**config.mk**
```make
export PLATFORM = asap7
export DESIGN_NAME = pc_gen
export DESIGN_NICKNAME = d
export VERILOG_FILES = /design/src/rtl/pc_gen_pkg.sv /design/src/rtl/pc_target_calc.sv /design/src/rtl/pc_gen.sv
export SDC_FILE = /design/constraint.sdc
export NUM_CORES = 1
export LEC_CHECK = 0
export BUFFER_PORTS_ARGS = -buffer_cell BUFx4_ASAP7_75t_R
export CAP_MARGIN = 25
export CORE_MARGIN = 0.5
export CORE_UTILIZATION = 35
export CORNER = TC
export DETAILED_ROUTE_END_ITERATION = 12
export HOLD_SLACK_MARGIN = 3.0
export SLEW_MARGIN = 10
export SYNTH_ARGS = -nofsm -noshare
export SYNTH_HDL_FRONTEND = slang
export SYNTH_SLANG_ARGS = --single-unit
```
**constraint.sdc**
```tcl
# times in ps, capacitances in fF
create_clock -name clk -period 671 [get_ports clk]
set_input_delay 67.1 -clock clk [delete_from_list [all_inputs] [get_ports clk]]
set_output_delay 67.1 -clock clk [all_outputs]
set_load 1 [all_outputs]
```
**src/rtl/pc_gen_pkg.sv**
```systemverilog
// ----------------------------------------------------------------------------
// pc_gen_pkg
// Shared types and constants for the program-counter generator.
//   redirect_kind_t : how an EXEC instruction wants to change the PC
//   fsm_state_t     : sequencing state of the PC generator
//   DEFAULT_*       : default reset vector and exit (halt) address
//   link_offset()   : distance from the current PC to the return address
// ----------------------------------------------------------------------------
package pc_gen_pkg;

    typedef enum logic [1:0] {
        KIND_NONE = 2'b00,  // no redirect
        KIND_REG  = 2'b01,  // JR / JALR: target comes from rs
        KIND_PAGE = 2'b10,  // J / JAL: 26-bit index inside current 256 MB page
        KIND_REL  = 2'b11   // conditional branches: PC-relative
    } redirect_kind_t;

    typedef enum logic [1:0] {
        FSM_RUN  = 2'b00,   // normal sequential execution
        FSM_SLOT = 2'b01,   // executing a delay-slot instruction, target queued
        FSM_HALT = 2'b10    // stopped until reset
    } fsm_state_t;

    localparam logic [31:0] DEFAULT_RESET_VEC = 32'hBFC0_0000;
    localparam logic [31:0] DEFAULT_HALT_ADDR = 32'h0000_0000;

    // Width of the in-page part of a page-absolute jump target.
    localparam int PAGE_BITS = 28;

    // With a delay slot the return address skips the slot instruction too.
    function automatic logic [31:0] link_offset(input int delay_slot);
        return (delay_slot != 0) ? 32'd8 : 32'd4;
    endfunction

endpackage

```
**src/rtl/pc_target_calc.sv**
```systemverilog
// ----------------------------------------------------------------------------
// pc_target_calc
// Purely combinational next-PC arithmetic.
//   addr        in  ADDR_W  current PC
//   kind        in  2       redirect kind
//   instr_low   in  26      low 26 bits of the registered instruction
//   reg_q       in  ADDR_W  registered rs value
//   seq         out ADDR_W  addr + 4 (wraps)
//   target      out ADDR_W  redirect target for 'kind' (seq for KIND_NONE)
// ----------------------------------------------------------------------------
module pc_target_calc
    import pc_gen_pkg::*;
#(
    parameter int ADDR_W = 32
) (
    input  logic [ADDR_W-1:0] addr,
    input  redirect_kind_t    kind,
    input  logic [25:0]       instr_low,
    input  logic [ADDR_W-1:0] reg_q,
    output logic [ADDR_W-1:0] seq,
    output logic [ADDR_W-1:0] target
);

    logic [ADDR_W-1:0] page_target;
    logic [ADDR_W-1:0] rel_offset;
    logic [ADDR_W-1:0] rel_target;

    // Page-absolute keeps the upper bits of seq (nothing above bit 27 when
    // ADDR_W is 28) and replaces the in-page part with the scaled index.
    // The branch offset is a word offset, sign-extended after scaling by 4.
    always_comb begin
        seq         = addr + ADDR_W'(4);
        page_target = seq;
        page_target[PAGE_BITS-1:0] = {instr_low, 2'b00};
        rel_offset  = {{(ADDR_W-18){instr_low[15]}}, instr_low[15:0], 2'b00};
        rel_target  = seq + rel_offset;
        unique case (kind)
            KIND_REG:  target = reg_q;
            KIND_PAGE: target = page_target;
            KIND_REL:  target = rel_target;
            default:   target = seq;
        endcase
    end

endmodule

```
**src/rtl/pc_gen.sv**
```systemverilog
// ----------------------------------------------------------------------------
// pc_gen
// Program-counter generator for a two-phase (FETCH/EXEC) MIPS-style core,
// with optional branch delay slot, halt-on-exit-address and misaligned
// register-jump detection.
//   clk            in  1       clock, all state on rising edge
//   reset_n        in  1       synchronous active-low reset (beats stall)
//   state          in  1       0 = FETCH (capture), 1 = EXEC (update)
//   stall          in  1       freeze all registers
//   redirect_valid in  1       EXEC instruction redirects
//   redirect_kind  in  2       see redirect_kind_t
//   instr_word     in  32      fetched instruction
//   reg_data       in  ADDR_W  rs value for register jumps
//   addr           out ADDR_W  current PC
//   link_addr      out ADDR_W  return address
//   active         out 1       CPU running
//   delay_pending  out 1       executing a delay slot with a redirect queued
//   addr_err       out 1       sticky misaligned register-jump flag
// ----------------------------------------------------------------------------
module pc_gen
    import pc_gen_pkg::*;
#(
    parameter int          ADDR_W     = 32,
    parameter logic [31:0] RESET_VEC  = DEFAULT_RESET_VEC,
    parameter logic [31:0] HALT_ADDR  = DEFAULT_HALT_ADDR,
    parameter int          DELAY_SLOT = 1
) (
    input  logic              clk,
    input  logic              reset_n,
    input  logic              state,
    input  logic              stall,
    input  logic              redirect_valid,
    input  logic [1:0]        redirect_kind,
    input  logic [31:0]       instr_word,
    input  logic [ADDR_W-1:0] reg_data,
    output logic [ADDR_W-1:0] addr,
    output logic [ADDR_W-1:0] link_addr,
    output logic              active,
    output logic              delay_pending,
    output logic              addr_err
);

    localparam logic [ADDR_W-1:0] RST_PC   = RESET_VEC[ADDR_W-1:0];
    localparam logic [ADDR_W-1:0] EXIT_PC  = HALT_ADDR[ADDR_W-1:0];
    localparam logic [31:0]       LINK_OFF = link_offset(DELAY_SLOT);

    if (ADDR_W < 28 || ADDR_W > 32) begin : g_bad_addr_w
        $error("pc_gen: ADDR_W must be in 28..32");
    end

    // ------------------------------------------------------------------
    // State
    // ------------------------------------------------------------------
    fsm_state_t        fsm, fsm_nx;
    logic [ADDR_W-1:0] pc, pc_nx;
    logic [ADDR_W-1:0] target_q, target_nx;
    logic [31:0]       instr_q;
    logic [ADDR_W-1:0] reg_q;
    logic              active_q, active_nx;
    logic              err_q, err_nx;

    redirect_kind_t    kind;
    logic [ADDR_W-1:0] seq;
    logic [ADDR_W-1:0] target;
    logic              capture;
    logic              update;
    logic              redirect;
    logic              misaligned;
    logic              unused_instr_hi;

    assign kind     = redirect_kind_t'(redirect_kind);
    assign capture  = !state && !stall;
    assign update   = state && !stall;
    assign redirect = redirect_valid && (kind != KIND_NONE);

    // Only register jumps can produce a misaligned target; page and
    // relative targets are always word-aligned by construction.
    assign misaligned = (kind == KIND_REG) && (reg_q[1:0] != 2'b00);

    // The opcode/register fields of the instruction never affect the PC.
    assign unused_instr_hi = ^instr_q[31:26];

    pc_target_calc #(
        .ADDR_W (ADDR_W)
    ) u_target (
        .addr      (pc),
        .kind      (kind),
        .instr_low (instr_q[25:0]),
        .reg_q     (reg_q),
        .seq       (seq),
        .target    (target)
    );

    // ------------------------------------------------------------------
    // Next-state logic. Nothing moves except on an update edge; the halt
    // check comes first so reaching the exit address wins over both a
    // new redirect and a queued delay-slot target.
    // ------------------------------------------------------------------
    always_comb begin
        fsm_nx    = fsm;
        pc_nx     = pc;
        target_nx = target_q;
        active_nx = active_q;
        err_nx    = err_q;
        unique case (fsm)
            FSM_RUN: begin
                if (update) begin
                    if (pc == EXIT_PC) begin
                        fsm_nx    = FSM_HALT;
                        active_nx = 1'b0;
                    end else if (redirect && misaligned) begin
                        fsm_nx    = FSM_HALT;
                        active_nx = 1'b0;
                        err_nx    = 1'b1;
                    end else if (redirect && (DELAY_SLOT != 0)) begin
                        pc_nx     = seq;
                        target_nx = target;
                        fsm_nx    = FSM_SLOT;
                    end else if (redirect) begin
                        pc_nx     = target;
                    end else begin
                        pc_nx     = seq;
                    end
                end
            end
            FSM_SLOT: begin
                // Redirects requested by the slot instruction are dropped.
                if (update) begin
                    if (pc == EXIT_PC) begin
                        fsm_nx    = FSM_HALT;
                        active_nx = 1'b0;
                    end else begin
                        pc_nx     = target_q;
                        fsm_nx    = FSM_RUN;
                    end
                end
            end
            default: begin
                fsm_nx = FSM_HALT;
            end
        endcase
    end

    // ------------------------------------------------------------------
    // Registers. Reset beats stall; the operand capture is suppressed in
    // HALT so a halted core ignores its inputs entirely.
    // ------------------------------------------------------------------
    always_ff @(posedge clk) begin
        if (!reset_n) begin
            fsm      <= FSM_RUN;
            pc       <= RST_PC;
            target_q <= '0;
            instr_q  <= '0;
            reg_q    <= '0;
            active_q <= 1'b1;
            err_q    <= 1'b0;
        end else begin
            fsm      <= fsm_nx;
            pc       <= pc_nx;
            target_q <= target_nx;
            active_q <= active_nx;
            err_q    <= err_nx;
            if (capture && (fsm != FSM_HALT)) begin
                instr_q <= instr_word;
                reg_q   <= reg_data;
            end
        end
    end

    assign addr          = pc;
    assign link_addr     = pc + LINK_OFF[ADDR_W-1:0];
    assign active        = active_q;
    assign delay_pending = (fsm == FSM_SLOT);
    assign addr_err      = err_q;

endmodule

```
==> reports/metrics.cfg <==
[clock_tree]
clock_sinks=126
root_buffer=BUFx4_ASAP7_75t_R
tritoncts_clock_tree=done
worst_skew_pair.late_latency_ps=85
holdBufCountCts=0
htree_num_levels=4
ctsLongestPathBuffers=2
cts-buffers-inserted=17
cts_post_setup_buffers_inserted=0
cts.reportedPaths.clkPinSlew_ps=17
cts_resized=0

[power_and_ir_drop]
static-leakage-power_nw=151
power.net_switching_mw=0.193
power.clock.fraction=0.428
cellPowerDensity_nw_per_um2=4450
power.share.sequential=0.362
power.combinational.fraction=0.210
cellInternalPower_mw=0.512
switching_share=0.274
peakVddDrop_uv=2240

[yosys]
syn_area_per_cell_um2=0.124
netlist_top_cells_area=DFFHQNx1_ASAP7_75t_R 26%, OA211x2_ASAP7_75t_R 11%, XNOR2x2_ASAP7_75t_R 7.8%
synth_compound_gate_area_share=0.314
synth_warnings=1
yosysUniqueCellTypes=42
syn_nets=1196
largest_family_of_logic_cells_by_synthesized_area=compound AO/OA/AOI/OAI gates
synth-xor-area-share=0.0838
synthesis.instances=1124
yosys.area_share.simple=0.254
share_of_synthesized_area_occupied_by_flip_flops_and_latches=0.263
yosys_most_used_dff=DFFHQNx1_ASAP7_75t_R
netlist_area_um2=140
yosys.area_share.adder=0.00522
yosys.area.top_type_share=0.263
synth.ff_latch_count=126
post_synthesis_async_set_or_reset_flop_share=0
synth_area_leader_cell=DFFHQNx1_ASAP7_75t_R

[floorplanning]
initial_core_util=0.356
io_pins=138
die-width_um=21.0
core_area_um2=393
fp-row-count=73
die_height_um=21.0
dieArea_um2=440

[critical_path]
worstPathCellList=NOR2x1 -> XNOR2x2 -> INVx1 -> FAx1 -> OR4x1 -> OA21x2 -> OA31x2 -> OR5x1 -> AND3x1 -> OA21x2 -> OA211x2 -> OR5x1 -> OA211x2 -> AO21x1 -> OAI22x1
worst_ep_arrival_time_ps=693
cpLargestDelayFamily=simple AND/OR/NAND/NOR gates
cp_class=reg -> reg
worst_setup_path_startpoint=addr[3]$_SDFFE_PN0P_
critical-path-max-stage-delay_ps=70
timing.critical_path.required_ps=739
critical_path.n_buffers_inverters=1
timing.critical_path.from_type=flip-flop
worstReg2RegStart=addr[3]$_SDFFE_PN0P_
timing.critical_path.slowest_stage_cell=DFFHQNx1_ASAP7_75t_R
path_max_fanout=9
cp-end-kind=flip-flop

[timing]
max-slew-margin-rel=0.284
period_minus_slack_ps=625
timing.final.max_slew_violations=0
hold_violations_final=0
final.setup.tns_ps=0
period_share=0.931
setup_viol=0
worst_tran_pin_value_ps=229
finalClockSkew_ps=6.10
unrepaired_setup_endpoints_after_global_routing=false
fin_ws_ps=46.0
fmaxAchievable_mhz=1600
holdWs_ps=19.7

[placed_design]
globalplace.congestion=0.606
dp_hpwl_um=2690
buffer_ports.inserted=131
pre_cts_slack_ps=57.8
dp.cells=1319

[routing]
detail_route.wirelength_um=3660
dr_total_vias=11100
routed_wire_length_per_instance_um=2.71
firstDrtPassIters=4
vias_per_cell=8.23
drtIter0Drc=363
drcViolationCount=0
postRouteAntennaNets=0

[global_routing]
gr-usage-all-layers=0.0991
grt_remaining_overflow=0
via_count_of_the_first_global_routing_pass=9490
largest_net_degree_at_the_start_of_global_routing=96
wire_length_of_the_first_global_routing_pass_um=5410

[finish]
layout-drive-gt1-share=0.449
syn2layout_area_growth_pct=13.6
final_net_count=1264
n_antenna_cell=0
final_cells=1351

[status]
outcome=finished clean

[run]
max_cap_violations=0

[hold_path]
hold_path_startpoint=reg_data[9]
worst_hold_path_type=in -> reg

[metrics by stage]
step	power (mW)	area, µm²	utilization
final	0.706	159	0.404
after floorplan	0.377	140	-
after detailed placement	0.410	151	0.385
after global routing	0.723	159	0.404
after CTS	0.708	159	0.404
after global placement	0.409	151	0.385
[synthesized netlist by cell type, types with 4 or more instances]
library cell,n
AO32x1_ASAP7_75t_R,8
OR4x1_ASAP7_75t_R,20
NOR3x1_ASAP7_75t_R,12
OAI21x1_ASAP7_75t_R,25
BUFx6f_ASAP7_75t_R,4
AND3x1_ASAP7_75t_R,18
OR5x1_ASAP7_75t_R,9
AOI211x1_ASAP7_75t_R,23
AND5x1_ASAP7_75t_R,4
XOR2x2_ASAP7_75t_R,5
AO221x1_ASAP7_75t_R,11
OR3x1_ASAP7_75t_R,71
BUFx3_ASAP7_75t_R,5
OA21x2_ASAP7_75t_R,39
XNOR2x2_ASAP7_75t_R,68
OA222x2_ASAP7_75t_R,8
OR2x2_ASAP7_75t_R,38
BUFx2_ASAP7_75t_R,92
AO22x1_ASAP7_75t_R,5
MAJx2_ASAP7_75t_R,4
AO21x1_ASAP7_75t_R,63
DFFHQNx1_ASAP7_75t_R,126
NAND2x1_ASAP7_75t_R,111
OA22x2_ASAP7_75t_R,6
NOR2x1_ASAP7_75t_R,34
OA211x2_ASAP7_75t_R,131
OAI22x1_ASAP7_75t_R,9
AOI21x1_ASAP7_75t_R,15
OA31x2_ASAP7_75t_R,8
INVx1_ASAP7_75t_R,75
AND4x1_ASAP7_75t_R,19
AND2x2_ASAP7_75t_R,41
[final timing paths]
| kind | to | slack [ps] | cells after the start |
|---|---|---|---|
| worst max-delay path | target_q[31]$_SDFFE_PN0P_ | 46 | 15 |
| worst min-delay path | reg_q[9]$_SDFFE_PN0P_ | 20 | 2 |
| worst max register to register | target_q[31]$_SDFFE_PN0P_ | 46 | 15 |
| worst min register to register | target_q[31]$_SDFFE_PN0P_ | 51 | 1 |
[state kept, by name, summed over array words and instances (netlist names)]
name      count
instr_q      26
addr         32
addr_err      1
active        1
fsm           2
reg_q        32
target_q     32
[per-layer routing]
layer	track usage	part of all wire	wire (µm)
M7	0	0	0
M6	0	0	0
M5	0.0159	0.015	55
M4	0.0233	0.096	353
M3	0.172	0.43	1560
M2	0.275	0.46	1700
[power groups by stage]
stage / Combinational, mW / Sequential [mW] / Clock (mW)
floorplan: 0.122 / 0.255 / 0
global placement: 0.147 / 0.262 / 0
detailed placement: 0.148 / 0.262 / 0
CTS: 0.148 / 0.255 / 0.305
global route: 0.155 / 0.256 / 0.312
finish: 0.148 / 0.255 / 0.302
[cells in the final DEF, fill, tap and decap left out, types with 3 or more instances in the layout]
cell type	n
AO21x1_ASAP7_75t_R	62
BUFx24_ASAP7_75t_R	5
OA222x2_ASAP7_75t_R	8
OR4x1_ASAP7_75t_R	20
AO211x2_ASAP7_75t_R	3
AND5x1_ASAP7_75t_R	4
OA31x2_ASAP7_75t_R	8
MAJx2_ASAP7_75t_R	4
BUFx10_ASAP7_75t_R	17
AOI211x1_ASAP7_75t_R	23
OR3x1_ASAP7_75t_R	71
DFFHQNx1_ASAP7_75t_R	126
NOR2x1_ASAP7_75t_R	34
XOR2x2_ASAP7_75t_R	5
XNOR2x2_ASAP7_75t_R	68
OR2x2_ASAP7_75t_R	38
AND4x1_ASAP7_75t_R	19
OAI22x1_ASAP7_75t_R	9
OR5x1_ASAP7_75t_R	9
OA211x2_ASAP7_75t_R	131
NAND2x1_ASAP7_75t_R	111
AOI21x1_ASAP7_75t_R	15
AO221x1_ASAP7_75t_R	11
OA21x2_ASAP7_75t_R	39
AO22x1_ASAP7_75t_R	5
AND2x2_ASAP7_75t_R	41
AO32x1_ASAP7_75t_R	8
INVx1_ASAP7_75t_R	75
OAI21x1_ASAP7_75t_R	25
BUFx3_ASAP7_75t_R	18
AND3x1_ASAP7_75t_R	18
NAND3x1_ASAP7_75t_R	3
NOR3x1_ASAP7_75t_R	12
BUFx4_ASAP7_75t_R	132
OA22x2_ASAP7_75t_R	6
[cell type report]
type	instances	area, µm²
clock buffer	24	5.83
clock inverter	8	1.47
fill	1994	234
inverter	77	3.40
multi-input combinational	820	91.8
sequential	126	36.7
tap	146	4.26
timing repair buffer	150	15.1
[cell families after synthesis]
kind of cell	after synthesis
AND/OR/NAND/NOR	382
AO/OA/AOI/OAI	360
buffers and inverters	178
flip-flops	126
XOR/XNOR	73
adder cells (fa/ha/maj)	5
Note: power is estimated with default switching activity, not from simulation.
